File: config.mk
export PLATFORM = asap7
export DESIGN_NAME = instr_fetch_unit
export DESIGN_NICKNAME = d
export VERILOG_FILES = /design/src/rtl/isa_pkg.sv /design/src/rtl/instr_fetch_unit.sv
export SDC_FILE = /design/constraint.sdc
export NUM_CORES = 1
export LEC_CHECK = 0
export ABC_AREA = 1
export BUFFER_PORTS_ARGS = -buffer_cell BUFx2_ASAP7_75t_R
export CORE_AREA = 0.8 0.8 12.8 9.5
export CORNER = WC
export CTS_CLUSTER_DIAMETER = 10
export DETAILED_ROUTE_END_ITERATION = 16
export DIE_AREA = 0 0 13.6 10.3
export PLACE_DENSITY = 0.66
export SKIP_LAST_GASP = 1
export SLEW_MARGIN = 20
export SYNTH_ARGS = -nofsm -noshare
export SYNTH_HDL_FRONTEND = slang
export SYNTH_SLANG_ARGS = --single-unit
File: constraint.sdc
# times in ps, capacitances in fF
create_clock -name clk -period 420 [get_ports clk]
set_input_delay 42 -clock clk [delete_from_list [all_inputs] [get_ports clk]]
set_output_delay 42 -clock clk [all_outputs]
set_load 2 [all_outputs]
File: src/rtl/isa_pkg.sv
`default_nettype none
// ============================================================================
//  Module      : isa_pkg
//  Description : Shared ISA definitions for the fetch stage and its consumers:
//                instruction width, opcode values, instruction field bit
//                positions and the fetch FSM state encoding.
//  Revision    : 1.0 - initial release
// ============================================================================
package isa_pkg;

    localparam int INSTR_W = 16;

    // Opcode values carried in ir[15:12]
    localparam logic [3:0] OP_ADD  = 4'h0;
    localparam logic [3:0] OP_SUB  = 4'h1;
    localparam logic [3:0] OP_AND  = 4'h2;
    localparam logic [3:0] OP_OR   = 4'h3;
    localparam logic [3:0] OP_LDI  = 4'h4;
    localparam logic [3:0] OP_LD   = 4'h5;
    localparam logic [3:0] OP_ST   = 4'h6;
    localparam logic [3:0] OP_BEQ  = 4'h7;
    localparam logic [3:0] OP_JMP  = 4'h8;

    // Instruction field bit positions
    localparam int OPC_HI  = 15;
    localparam int OPC_LO  = 12;
    localparam int RD_HI   = 11;
    localparam int RD_LO   = 9;
    localparam int RS1_HI  = 8;
    localparam int RS1_LO  = 6;
    localparam int RS2_HI  = 5;
    localparam int RS2_LO  = 3;
    localparam int IMM8_HI = 7;
    localparam int IMM8_LO = 0;

    // Fetch FSM state encoding
    localparam int         STATE_W = 2;
    localparam logic [1:0] S_IDLE  = 2'd0;
    localparam logic [1:0] S_FETCH = 2'd1;
    localparam logic [1:0] S_DONE  = 2'd2;

endpackage
`default_nettype wire

File: src/rtl/instr_fetch_unit.sv
`default_nettype none
// ============================================================================
//  Module      : instr_fetch_unit
//  Description : Multicycle fetch stage. Owns the PC, reads one instruction
//                word per fetch over a req/ready handshake, holds it in the
//                instruction register and splits it into decode fields.
//  Ports       : clk, reset (async, active-high)
//                fetch_start, pc_load, pc_target       - from control unit
//                mem_req, mem_addr / mem_rdata, mem_ready - memory port
//                pc, ir, opcode, rd, rs1, rs2, imm8     - fetch results
//                ir_valid (1-cycle pulse), busy, fetch_err (sticky timeout)
//  Revision    : 1.0 - initial release
// ============================================================================
module instr_fetch_unit
    import isa_pkg::*;
#(
    parameter int              DATA_W   = 16,
    parameter int              ADDR_W   = 16,
    parameter logic [ADDR_W-1:0] PC_RESET = '0,
    parameter int              PC_STEP  = 2,
    parameter int              TIMEOUT  = 15
) (
    input  logic              clk,
    input  logic              reset,
    input  logic              fetch_start,
    input  logic              pc_load,
    input  logic [ADDR_W-1:0] pc_target,
    output logic              mem_req,
    output logic [ADDR_W-1:0] mem_addr,
    input  logic [DATA_W-1:0] mem_rdata,
    input  logic              mem_ready,
    output logic [ADDR_W-1:0] pc,
    output logic [DATA_W-1:0] ir,
    output logic [3:0]        opcode,
    output logic [2:0]        rd,
    output logic [2:0]        rs1,
    output logic [2:0]        rs2,
    output logic [7:0]        imm8,
    output logic              ir_valid,
    output logic              busy,
    output logic              fetch_err
);

    localparam int CNT_W = $clog2(TIMEOUT + 1);
    localparam logic [CNT_W-1:0]  C_CNT_LAST = CNT_W'(TIMEOUT - 1);
    localparam logic [ADDR_W-1:0] C_PC_STEP  = ADDR_W'(PC_STEP);

    logic [STATE_W-1:0] r_state;
    logic [CNT_W-1:0]   r_cnt;
    logic [ADDR_W-1:0]  r_pc;
    logic [DATA_W-1:0]  r_ir;
    logic               r_mem_req;
    logic               r_ir_valid;
    logic               r_busy;
    logic               r_fetch_err;

    // Single FSM/datapath process. busy is kept as its own register so every
    // output comes straight from a flop rather than from state decode.
    always_ff @(posedge clk or posedge reset) begin
        if (reset) begin
            r_state     <= S_IDLE;
            r_cnt       <= '0;
            r_pc        <= PC_RESET;
            r_ir        <= '0;
            r_mem_req   <= 1'b0;
            r_ir_valid  <= 1'b0;
            r_busy      <= 1'b0;
            r_fetch_err <= 1'b0;
        end else begin
            case (r_state)
                S_IDLE: begin
                    // A same-cycle pc_load redirects the fetch that starts now,
                    // since mem_addr follows the PC register.
                    if (pc_load) begin
                        r_pc <= pc_target;
                    end
                    if (fetch_start) begin
                        r_state     <= S_FETCH;
                        r_mem_req   <= 1'b1;
                        r_busy      <= 1'b1;
                        r_cnt       <= '0;
                        r_fetch_err <= 1'b0;
                    end
                end
                S_FETCH: begin
                    // pc_load is ignored here: the address must stay stable
                    // for the whole request.
                    if (mem_ready) begin
                        r_ir       <= mem_rdata;
                        r_pc       <= r_pc + C_PC_STEP;
                        r_mem_req  <= 1'b0;
                        r_ir_valid <= 1'b1;
                        r_state    <= S_DONE;
                    end else if (r_cnt == C_CNT_LAST) begin
                        r_mem_req   <= 1'b0;
                        r_busy      <= 1'b0;
                        r_fetch_err <= 1'b1;
                        r_state     <= S_IDLE;
                    end else begin
                        r_cnt <= r_cnt + CNT_W'(1);
                    end
                end
                S_DONE: begin
                    // A branch decided on the fresh instruction replaces the
                    // sequential increment written on the previous edge.
                    if (pc_load) begin
                        r_pc <= pc_target;
                    end
                    r_ir_valid <= 1'b0;
                    r_busy     <= 1'b0;
                    r_state    <= S_IDLE;
                end
                default: begin
                    r_state    <= S_IDLE;
                    r_mem_req  <= 1'b0;
                    r_ir_valid <= 1'b0;
                    r_busy     <= 1'b0;
                end
            endcase
        end
    end

    assign mem_req   = r_mem_req;
    assign mem_addr  = r_pc;
    assign pc        = r_pc;
    assign ir        = r_ir;
    assign ir_valid  = r_ir_valid;
    assign busy      = r_busy;
    assign fetch_err = r_fetch_err;

    // Decode fields are pure slices of the instruction register
    assign opcode = r_ir[OPC_HI:OPC_LO];
    assign rd     = r_ir[RD_HI:RD_LO];
    assign rs1    = r_ir[RS1_HI:RS1_LO];
    assign rs2    = r_ir[RS2_HI:RS2_LO];
    assign imm8   = r_ir[IMM8_HI:IMM8_LO];

endmodule
`default_nettype wire

# == Word level (Yosys, flattened, before mapping) ==
# Index checks and enable logic that the tools add are counted.
# totals
wordCells,57
output_inout_bits,73
in_bits,37
regBits,42
# op_classes
n_addsub,2
n_reduce_logical,12
n_mux,23
n_eq_ne,10
bitwise,2
# ops
op,count
two-way mux 16 bit,2
case mux 16 bit (2 select lines),1
"adder 16 x 2 -> 16 bit, second input constant",1
two-way mux 4 bit,3
"!= test 2 bit, second input constant",5
AND reduction 3 bit,3
two-way mux 1 bit,8
case mux 4 bit (2 select lines),1
AND reduction 4 bit,2
two-way mux 2 bit,3
case mux 1 bit (2 select lines),3
AND reduction 2 bit,3
"adder 4 x 1 -> 4 bit, second input constant",1
"== test 4 bit, second input constant",1
case mux 2 bit (2 select lines),1
nonzero test 2 bit,2
"!= test 3 bit, second input constant",1
case mux 1 bit (3 select lines),1
"== test 2 x 1 -> 1 bit, second input constant",1
"== test 2 bit, second input constant",1
zero test 2 bit,1
"!= test 2 x 1 -> 1 bit, second input constant",1
inverter 1 bit,2
OR reduction 2 bit,1

# == Depth between registers and ports, before layout ==
# Gate-level depths: netlist of run 1.
# depth
ltp_word,4
depth_mapped,8
depth_no_buf,7

# == Worst setup path before layout of run 1 ==
# No wires, ideal clock.
# synth_path
path_kind,register to register
startpoint,register r_state[1]
endpoint,register r_pc[7] (netlist: mem_addr[7])
path_stages_with_launch,7
required_ps,385.7
setup_ps,34.3
n_path_buf,0
arrival_ps,330.3
synth_period_minus_slack_ps,364.7
path_slack_ps,55.3
cell_sequence,DFFASRHQNx1 INVx2 NOR2x2 AO21x2 AND2x2 NAND2x1 OA21x2
# synth_between
elab_chain_len,4
word_cells_on_any_way,9
classes_between,eq/ne: 4; mux: 1; reduce/logical: 4
# synth_lines
element,line,text
from (decl),instr_fetch_unit.sv:48,logic [STATE_W-1:0] r_state;
from (signal assigned),instr_fetch_unit.sv:61,r_state <= S_IDLE;
from (signal assigned),instr_fetch_unit.sv:78,r_state <= S_FETCH;
from (signal assigned),instr_fetch_unit.sv:93,r_state <= S_DONE;
== test 2 bit or zero test 2 bit (tied branches),instr_fetch_unit.sv:70,case (r_state)
OR reduction 2 bit (no line),--,
!= test 2 x 1 -> 1 bit (no line) or nonzero test 2 bit (tied branches),--,
AND reduction 3 bit (no line),--,
to (signal assigned),instr_fetch_unit.sv:75,r_pc <= pc_target;
to (signal assigned),instr_fetch_unit.sv:90,r_pc <= r_pc + C_PC_STEP;
to (signal assigned),instr_fetch_unit.sv:107,r_pc <= pc_target;
to (decl),instr_fetch_unit.sv:50,logic [ADDR_W-1:0] r_pc;
# Parallel ways exist; a longest one is shown, timed or not.
# A chain may end at the register's enable or synchronous reset.

# == Final worst setup path of run 1 ==
# layout_path
startpoint,register r_state[1]
endpoint,register r_pc[2] (netlist: mem_addr[2])
# The elaborated chain is that of the path after synthesis.

==> results, run 1 <==
- The fraction of the yosys area taken by sequential cells is 0.403.
- The type of origin of the critical path is a flip-flop.
- The number of gates resized after CTS is 0.
- The total number of placement rows is 32.
- The average size of a mapped cell is 0.127 µm².
- The endpoint class of the critical path is a flip-flop.
- The min-delay analysis places its worst path in the category in2reg.
- In this run, placement finished with an instance count of 489.
- The clock tree from TritonCTS is built.
- After synthesis, the netlist uses 27 different library cells.
- The placed wire-length estimate after detailed placement is 636 µm.
- The finished cells cover 50.6 µm².
- The design draws 0.614 mW.
- The signal arrival time at the worst endpoint is 448 ps.
- The global placement routability congestion is 0.542.
- The sum of overflow across all layers after global routing is 0.
- Together, buffers and inverters on the worst path number 2.
- The required time at the worst-slack endpoint is 475 ps.
- On the worst path, the slowest cell contributes a delay of 102 ps.
- The via count of the first global-routing pass is 2939.
- Along the worst path, the maximum fanout reaches 13.
- Measured on the finished design, the core utilization comes to 0.489.
- The worst-case headroom to the max-slew limit is 0.529.
- In the post-synthesis netlist, the cell with the most instances is NOR2x1.
- The longest clock path from root to sink contains 2 buffers.
- The area of the core is 104 µm².
- The initial utilization of the core area, before any placement, comes to 0.381.
- The worst setup path is of the reg2reg kind.
- The hold buffer count at CTS is 29.
- The number of buffers inserted by port buffering is 109.
- The number of instances in the synthesized netlist is 312.
- CTS placed an instance of BUFx4 at the clock tree root.
- The terminus of the critical flop-to-flop path is mem_addr[2]$_DFFE_PP0P_.
- The most critical setup path has its startpoint at r_state[1]$_DFFE_PP0P_.
- The fraction of layout cells with a size suffix above 1 is 0.421.
- For this block, the initial DRC count from the detailed router was 51.
- Compared with the post-synthesis result, the final layout area differs by 28.2%.
- The post-synthesis cell type with the largest combined area is DFFASRHQNx1.
- The worst reg-to-reg setup slack is 27 ps.
- The fmax is 2540 MHz.
- The die covers 140 µm².
- Of all flip-flops after synthesis, the portion carrying an async set or reset was 1.00.
- For the worst-skew pair, the clock arrives at the later sink with an insertion delay of 82 ps.
- The slowest library cell on the worst path is DFFASRHQNx1.
- The total number of vias is 3030.
- For this run, the number of Yosys warnings is 1.
- The final routed DRC violation total is 0.
- Entering global routing, the biggest net connects 28 pins.
- The level count of the clock H-tree is 2.
- In the final timing run, aggregate negative setup slack is 0 ps.
- The synthesized netlist occupies a cell area of 39.5 µm².
- The worst-case reg-to-reg path depth is 6.
- The first global-routing pass estimated 1310 µm of wire.
- The die width is 13.6 µm.
- The number of pins exceeding their max-slew limit in the final report is 0.
- After detailed routing, the average wire length per cell comes to 1.55 µm.
- The net count of the finished layout is 498.
- In the finished design, the share of the clock period the worst path needs comes to 0.936.
- The peak supply drop is 2.58 mV.
- The worst hold path was traced through 3 stages.
- The post-layout minimum cycle time is 393 ps.
- The flip-flop and latch count after synthesis is 42.
- The startpoint of the lowest-slack hold path is mem_rdata[1].
- The flip-flop cell with the highest count after synthesis is DFFASRHQNx1.
- For this design, the sink count on the clock tree is 42.
- The number of search-and-repair iterations in the first detailed-routing pass is 3.
- The number of hold violations in the final report was 0.
- The final setup violation count is 0.
- The average via count per standard cell is 5.77.
- In this run, CTS created clock tree buffers numbering 5.
- The source of the worst register-to-register timing path is r_state[1]$_DFFE_PP0P_.
- The repair_antennas step left the layout with diodes totalling 0.
- The max-capacitance violation count is 0.
- Ranked by instance count, the synthesized netlist is headed by 46 x NOR2x1, 44 x INVx1, 42 x DFFASRHQNx1.
- Across the routed clock network, the largest skew measured is 5.60 ps.
- The flow ran to the end, and the final reports show no timing, DRC or antenna violations.
- Counting buffers and inverters, the worst setup path is 6 cells deep.
- By area the synthesized netlist is led by DFFASRHQNx1 40%, NOR2x1 10%, BUFx2 7.0%, NAND2x1 6.2%, AO21x1 5.8%.
- The buffers inserted during post-CTS setup optimization is 0.
- Following the worst setup path forward leads to its endpoint at mem_addr[2]$_DFFE_PP0P_.
- The placed instances occupy a cell area of 47.9 µm².
- The analysis attributes to cell leakage a power of 464 nW.
- The critical path goes through BUFx2 -> NAND2x2 -> BUFx2 -> AND2x2 -> OR3x1 -> OA21x2.
- The all-layer global routing usage is 0.0730.
- The clock-pin slew reported for the worst setup and hold paths after clock tree synthesis is 34 ps.
- The transition time at the pin with the least slew margin is 151 ps.
- The cell seen most often among critical-path stages is BUFx2.
- During I/O placement, the number of pins put on the boundary was 110.
- The number of nets still failing antenna checks after routing is 0.
- For this design the ratio of total power to cell area is 12100 mW/mm².
- Of the post-synthesis cell area, the dominant cell type holds 0.403.
- Setup repair after global routing left no endpoint under its margin.
- In this run the vertical extent of the chip is 10.3 µm.
- Wires add up to 812 µm.
- The critical path's top delay family is buffers and inverters.
- The count of non-filler cells in the finished layout is 525.
-- layout make-up --
class | count | area, µm²
Clock buffer | 7 | 0.656
Fill cell | 575 | 52.9
Inverter | 49 | 2.26
Multi-Input combinational cell | 174 | 17.3
Sequential cell | 42 | 15.9
Tap cell | 64 | 1.87
Tie cell | 42 | 1.84
Timing Repair Buffer | 147 | 10.8
-- logic make-up (layout without fill, tap and decap cells) --
| group | Yosys count | count (layout) | share of synthesized area |
|---|---|---|---|
| AND/OR/NAND/NOR | 101 | 101 | 0.245 |
| buffers and inverters | 95 | 203 | 0.157 |
| flip-flops | 42 | 42 | 0.403 |
| other | 1 | 42 | 0.00111 |
| AO/OA/AOI/OAI | 73 | 73 | 0.194 |
-- registers in the layout, indices dropped and copies added (netlist names) --
register	flops
r_state	2
busy	1
r_cnt	4
ir_valid	1
fetch_err	1
ir	16
mem_req	1
mem_addr	16
-- worst min path at each step --
stage | end | slack (ps)
6_report | ir[1]$_DFFE_PP0P_ | 13
5_1_grt | ir[4]$_DFFE_PP0P_ | 9
4_1_cts | ir[1]$_DFFE_PP0P_ | 11
3_5_place_dp | ir[1]$_DFFE_PP0P_ | 79
3_3_place_gp | ir[1]$_DFFE_PP0P_ | 78
2_1_floorplan | mem_addr[4]$_DFFE_PP0P_ | 49
-- metal layers --
layer / vias up / global-route usage / routed length (µm)
M1: 1182 / - / -
M2: 1595 / 0.156 / 304
M3: 163 / 0.145 / 397
M4: 90 / 0.0221 / 53
M5: 0 / 0.0354 / 56
M6: 0 / 0 / 0
M7: - / 0 / 0
-- worst min-delay path: stages --
cell,delay [ps]
BUFx2,23
BUFx2,26
AO21x1,29
-- power breakdown --
part | internal, mW | total, mW | switching, mW
logic | 0.162 | 0.367 | 0.205
clock network | 0.0205 | 0.0484 | 0.0280
registers | 0.155 | 0.199 | 0.0440
total | 0.337 | 0.614 | 0.277
-- through the flow --
stage	worst slack, ps	hold WS, ps
after floorplan	55.3	49.4
final	26.9	13.3
after global routing	16.8	9.08
after detailed placement	30.0	78.6
after global placement	37.4	78.3
after CTS	25.1	10.7
-- placed cells by master, fill, tap and decap left out --
master and instances:
NAND2x1 28, AOI21x1 11, NOR2x1 46, AO21x2 3, OR3x1 1, NAND2x2 3
DFFASRHQNx1 42, BUFx2 146, INVx1 43, NAND3x1 4, BUFx3 2, OR4x1 1
AOI22x1 4, AND3x1 3, BUFx5 1, TIEHIx1 42, BUFx4 5, AND2x2 10
AND2x4 1, OA21x2 13, INVx4 1, AND3x4 1, INVx2 5, NOR2x2 3
OAI21x1 16, AO21x1 26
Power figures use the tool's default switching activity.
==> run 2, diff against run 1 <==
- GPL_TIMING_DRIVEN: unset -> 0
==> run 2 against run 1 <==
Effect of this change: maximum frequency shrank 1.6%; largest cell class unchanged; non-clock buffer count up 38; hold slack got worse by 7.7 ps; via count rose by 3.2%; critical path type unchanged; sequential share of layout area is 2.2 points lower; critical path depth unchanged; largest power group unchanged; setup slack worse by 6.3 ps; flip-flop and latch count unchanged; design area grew 7.5%.
==> results, run 2 (same netlist as run 1, synthesis figures left out) <==
- The final standard cell utilization of the core was 0.525 (+0.0365).
- The number of hold violations in the final report is 0 (unchanged).
- The top-level I/O count is 110 (unchanged).
- The number of buffers inserted by port buffering is 109 (unchanged).
- The library cells used most frequently in the layout, excluding fill and tap cells, are 176 x BUFx2, 46 x NOR2x1, 43 x INVx1.
- The total power of the final layout came to 0.676 mW (+10%).
- The post-layout minimum cycle time was 399 ps (+6.31 ps).
- The buffer depth of the longest clock path came to 2 (unchanged).
- The worst setup path is launched from a flip-flop.
- The final period utilization is 0.951 (+0.0150).
- The fmax came to 2500 MHz (-1.6%).
- The class of the most critical setup path is reg2reg.
- The signal on the critical path passes through INVx2 -> NOR2x2 -> AO21x2 -> AND2x2 -> NAND2x1 -> OA21x2.
- The tightest hold margin was 5.55 ps (-7.74 ps).
- The endpoint identified for the worst register-to-register timing path is mem_addr[7]$_DFFE_PP0P_.
- TritonCTS built the clock tree.
- The area of the core is 104 µm² (unchanged).
- The fraction of layout cells with a size suffix above 1 came to 0.465 (+0.0441).
- The number of clock sinks is 42 (unchanged).
- The worst reg-to-reg setup slack was 21 ps (-6 ps).
- The largest net degree at the start of global routing is 25 (-11%).
- The number of nets still failing antenna checks after routing came to 0 (unchanged).
- The summed negative setup slack over all endpoints is 0 ps (unchanged).
- The slowest library cell on the worst path is DFFASRHQNx1.
- CTS placed an instance of BUFx4 at the clock tree root.
- The kind of cell with the highest combined delay along the critical path is flip-flops.
- The number of pins exceeding their max-slew limit in the final report is 0 (unchanged).
- Leaving out fill and tap cells, the most frequent cell in the layout is BUFx2.
- The clock skew after layout was 4.71 ps (-0.895 ps).
- The worst hold path belongs to the class in2async.
- The global-route wire length before repair came to 1350 µm (+3.1%).
- The total number of placement rows is 32 (unchanged).
- The transition time at the pin with the least slew margin was 125 ps (-26.2 ps).
- The max-capacitance violation count is 0 (unchanged).
- The final routed DRC violation total is 0 (unchanged).
- The number of gates resized after CTS is 0 (unchanged).
- The routed wire length is 838 µm (+3.2%).
- The largest stage delay on the critical path is 140 ps (+38 ps).
- The height of the die is 10.3 µm (unchanged).
- The layout overhead on the synthesized area is 37.8%.
- The DRC marker count from the first detailed-route iteration is 46 (-9.8%).
- The clock latency on the worst-skew pair is 81 ps (about the same).
- The number of diodes added for antenna fixing is 0 (unchanged).
- The placed wire-length estimate after detailed placement is 676 µm (+6.1%).
- The global placement routability congestion is 0.554 (+2.2%).
- The required time at the worst-slack endpoint is 474 ps (about the same).
- The buffers plus inverters on the worst setup path is 1 (-1).
- The number of search-and-repair iterations in the first detailed-routing pass is 4 (+1).
- The total number of nets in the final design is 536 (+7.6%).
- The signal arrival time at the worst endpoint is 453 ps (+5 ps).
- The all-layer global routing usage was 0.0745 (+0.00149).
- The highest fanout seen on the critical path is 7 (-6).
- The run finished with clean final reports.
- The total power density per cell area is 12400 mW/mm² (+2.5%).
- The worst-case reg-to-reg path depth was 6 (unchanged).
- The clock-pin slew reported for the worst setup and hold paths after clock tree synthesis is 36 ps (+2 ps).
- The wire length per cell after detailed routing was 1.49 µm (-3.8%).
- The sum of overflow across all layers after global routing came to 0 (unchanged).
- The total number of vias is 3127 (+3.2%).
- The number of buffers created by CTS is 5 (unchanged).
- The level count of the clock H-tree is 2 (unchanged).
- The die width came to 13.6 µm (unchanged).
- Setup repair after global routing left no endpoint under its margin.
- The effective utilization at floorplan came to 0.381 (unchanged).
- The via count of the first global-routing pass is 3066 (+4.3%).
- The area of the die came to 140 µm² (unchanged).
- The worst-case headroom to the max-slew limit came to 0.611 (+0.0819).
- The reported leakage power is 535 nW (+15%).
- The average via count per standard cell is 5.55 (-3.8%).
- The peak supply drop is 2.75 mV (+6.4%).
- The final setup violation count is 0 (unchanged).
- The endpoint class of the critical path is a flip-flop.
- The source of the worst register-to-register timing path is r_state[1]$_DFFE_PP0P_.
run 2: cell types whose count changed in the layout (fill, tap and decap cells not counted), moves of 2 or more:
cell,change
BUFx10,+2
BUFx12f,+3
BUFx2,+30
BUFx6f,+2
run 2: tightest hold or removal path, stage by stage:
cell   delay, ps
BUFx2         23
BUFx2         29
INVx3         42
run 2: how the worst max path moves through the flow:
| stage | cells past startpoint | start | end |
|---|---|---|---|
| floorplan | 6 | r_state[1]$_DFFE_PP0P_ | mem_addr[7]$_DFFE_PP0P_ |
| global placement | 6 | r_state[1]$_DFFE_PP0P_ | mem_addr[7]$_DFFE_PP0P_ |
| detailed placement | 6 | r_state[1]$_DFFE_PP0P_ | mem_addr[7]$_DFFE_PP0P_ |
| CTS | 6 | r_state[1]$_DFFE_PP0P_ | mem_addr[7]$_DFFE_PP0P_ |
| global route | 6 | r_state[1]$_DFFE_PP0P_ | mem_addr[7]$_DFFE_PP0P_ |
| finish | 6 | r_state[1]$_DFFE_PP0P_ | mem_addr[7]$_DFFE_PP0P_ |
run 2: final cells by class:
class                      count  area (µm²)
inverter                      49        2.27
timing repair buffer         139        10.3
sequential                    42        15.9
clock buffer                   7       0.919
tie                           42        1.84
tap                           64        1.87
fill                         608        49.2
multi-input combinational    174        17.3
buffer                        46        3.97
run 2: per-layer routing:
layer / part of all wire / wire length (µm) / global-route usage / vias up
M2: 0.40 / 333 / 0.167 / 1603
M5: 0.072 / 60 / 0.0345 / 0
M6: 0 / 0 / 0 / 0
M1: - / - / - / 1258
M7: 0 / 0 / 0 / -
M4: 0.069 / 58 / 0.0198 / 96
M3: 0.46 / 386 / 0.144 / 170
run 2: power by group:
| group | switching [mW] | internal [mW] |
|---|---|---|
| Sequential | 0.0452 | 0.155 |
| Combinational | 0.214 | 0.200 |
| Clock | 0.0289 | 0.0324 |
run 2: repair_timing:
action                                 4_1_cts  5_1_grt
setup buffers                                0        0
hold buffers                                29        0
endpoints found under the hold margin       46        0
run 2: per-stage QoR:
step	setup slack, ps	std cells	instance area, µm²
after floorplan	55.3	353	41.3
final	20.6	563	54.4
after global placement	26.5	526	51.1
after global routing	8.11	563	54.4
after detailed placement	23.9	527	51.4
after CTS	19.6	563	54.4
==> run 3, diff against run 2 <==
- clock period: 420 -> 500 ps (I/O delays scaled with it)
==> run 3 against run 2 <==
Effect of this change: clock-buffer cell count did not move; non-clock buffer count fell by 1; clock power fell by 16%; sequential power fell by 16%; final cell count fell by 0.18%; highest routed layer unchanged.
==> results, run 3 (same netlist as run 1, synthesis figures left out) <==
- The run finished with clean final reports.
- The final standard cell utilization of the core came to 0.525 (-0.000704).
- The slowest library cell on the worst path is DFFASRHQNx1.
- The max-capacitance violation count was 0 (unchanged).
- The buffer depth of the longest clock path was 2 (unchanged).
- The summed negative setup slack over all endpoints is 0 ps (unchanged).
- The buffers inserted during post-CTS setup optimization is 0 (unchanged).
- The critical path starts at r_state[1]$_DFFE_PP0P_.
- The all-layer global routing usage is 0.0745 (unchanged).
- The area of the die was 140 µm² (unchanged).
- Relative to the synthesized area, the layout overhead comes to 37.6%.
- The number of nets still failing antenna checks after routing is 0 (unchanged).
- The average via count per standard cell was 5.58 (+0.40%).
- The clock tree from TritonCTS is built.
- The via count of the first global-routing pass came to 3063 (-0.098%).
- The final-layout fill cell count came to 608 (unchanged).
- The DRC marker count from the first detailed-route iteration was 37 (-20%).
- The total number of vias is 3134 (+0.22%).
- The die width came to 13.6 µm (unchanged).
- The pre-CTS setup slack came to 104 ps (+80.0 ps).
- The global-route wire length before repair is 1350 µm (unchanged).
- The number of clock sinks is 42 (unchanged).
- The fraction of layout cells with a size suffix above 1 was 0.464 (-0.00107).
- The required time at the worst-slack endpoint is 554 ps (+80 ps).
- The number of diodes added for antenna fixing came to 0 (unchanged).
- The final routed DRC violation total is 0 (unchanged).
- The final setup violation count is 0 (unchanged).
- The worst-case setup margin in the final layout came to 101 ps (+80.4 ps).
- The total number of placement rows is 32 (unchanged).
- The largest stage delay on the critical path was 140 ps (about the same).
- The most common cell after layout, fill and taps aside is BUFx2.
- The height of the die is 10.3 µm (unchanged).
- The area of the core was 104 µm² (unchanged).
- The clock skew after layout is 4.77 ps (+0.0643 ps).
- The number of buffers inserted by port buffering is 109 (unchanged).
- The source of the worst register-to-register timing path is r_state[1]$_DFFE_PP0P_.
- The endpoint class of the critical path is a flip-flop.
- The largest net degree at the start of global routing is 25 (unchanged).
- Broken down by cell family, the worst path's largest delay share belongs to flip-flops.
- The highest fanout seen on the critical path is 7 (unchanged).
- The buffer cell driving the clock tree root is BUFx4.
- The number of pins exceeding their max-slew limit in the final report is 0 (unchanged).
- The type of origin of the critical path is a flip-flop.
- The level count of the clock H-tree is 2 (unchanged).
- Setup repair after global routing left no endpoint under its margin.
- The worst-case headroom to the max-slew limit was 0.612 (+0.000896).
- The final period utilization is 0.798 (-0.153).
- The number of gates resized after CTS is 0 (unchanged).
- The library cells used most frequently in the layout, excluding fill and tap cells, are 175 x BUFx2, 46 x NOR2x1, 43 x INVx1.
- The number of search-and-repair iterations in the first detailed-routing pass is 4 (unchanged).
- The sum of overflow across all layers after global routing is 0 (unchanged).
- The effective utilization at floorplan is 0.381 (unchanged).
- The buffers plus inverters on the worst setup path is 1 (unchanged).
- The fmax was 2510 MHz (about the same).
- The total number of nets in the final design came to 535 (-0.19%).
- The number of hold violations in the final report is 0 (unchanged).
- The peak supply drop was 2.31 mV (-16%).
- The total power density per cell area is 10500 mW/mm² (-16%).
- Traced cell by cell, the critical path runs through INVx2 -> NOR2x2 -> AO21x2 -> AND2x2 -> NAND2x1 -> OA21x2.
- The signal arrival time at the worst endpoint is 453 ps (about the same).
- The number of buffers created by CTS is 5 (unchanged).
- The top-level I/O count came to 110 (unchanged).
- The clock-pin slew reported for the worst setup and hold paths after clock tree synthesis was 35 ps (about the same).
- The post-layout minimum cycle time is 399 ps (-0.356 ps).
- The transition time at the pin with the least slew margin is 124 ps (-0.287 ps).
- The class of the most critical setup path is reg2reg.
- The startpoint of the lowest-slack hold path is pc_target[1].
- The reported leakage power is 534 nW (-0.18%).
- The routed wire length is 838 µm (unchanged).
- The global placement routability congestion was 0.554 (unchanged).
- The worst min-delay path category is in2reg.
- The wire length per cell after detailed routing is 1.49 µm (+0.18%).
- The placed wire-length estimate after detailed placement is 676 µm (unchanged).
- The clock latency on the worst-skew pair is 81 ps (about the same).
## run 3: cell types whose count changed in the layout (fill, tap and decap cells not counted), sizes merged
| cell | change |
|---|---|
| BUF | -1 |
## run 3: area by class of cell
type / instances / area [µm²] / area share
clock buffer: 7 / 0.919 / 0.0169
tie: 42 / 1.84 / 0.0338
sequential: 42 / 15.9 / 0.293
inverter: 49 / 2.27 / 0.0419
multi-input combinational: 174 / 17.3 / 0.318
buffer: 46 / 3.97 / 0.0730
tap: 64 / 1.87 / 0.0343
timing repair buffer: 138 / 10.2 / 0.189
## run 3: repair_timing
action,4_1_cts,5_1_grt
endpoints found under the setup margin,0,0
hold buffers,28,0
hold endpoints to repair,45,0
## run 3: final timing paths
path	end	slack, ps	cells after the start
worst max-delay path	mem_addr[7]$_DFFE_PP0P_	101	6
worst min-delay path	mem_addr[1]$_DFFE_PP0P_	3	3
worst max register to register	mem_addr[7]$_DFFE_PP0P_	101	6
worst min register to register	mem_addr[11]$_DFFE_PP0P_	96	1
max in group asynchronous	r_cnt[0]$_DFFE_PP0P_	394	4
min in group asynchronous	mem_addr[2]$_DFFE_PP0P_	13	3
## run 3: worst register-to-register path, stage by stage (launching register included)
cell and delay [ps]:
DFFASRHQNx1 140, INVx2 32, NOR2x2 32, AO21x2 71
AND2x2 49, NAND2x1 18, OA21x2 32
## run 3: through the flow
stage                     cell area (µm²)  instances  hold slack (ps)  total power, mW
final                                54.3        562             2.97            0.568
after global routing                 54.3        562             1.51            0.594
after CTS                            54.3        562             1.13            0.574
after detailed placement             51.4        527             83.2            0.519
after global placement               51.1        526             86.4            0.515
after floorplan                      41.3        353             57.4            0.416
## run 3: metal layers
metal  vias up  global-route usage  part of all wire  routed length, µm
M7           -                   0                 0                  0
M6           0                   0                 0                  0
M5           0              0.0345             0.070                 59
M4          96              0.0198             0.066                 55
M3         169               0.144              0.46                387
M2        1613               0.167              0.40                335
M1        1256                   -                 -                  -
## run 3: where the power goes
part | switching, mW | total [mW] | internal (mW) | leakage [nW]
Sequential | 0.0379 | 0.168 | 0.130 | 99.4
Clock | 0.0243 | 0.0516 | 0.0272 | 16.7
Combinational | 0.180 | 0.349 | 0.168 | 418
Total | 0.242 | 0.568 | 0.325 | 534
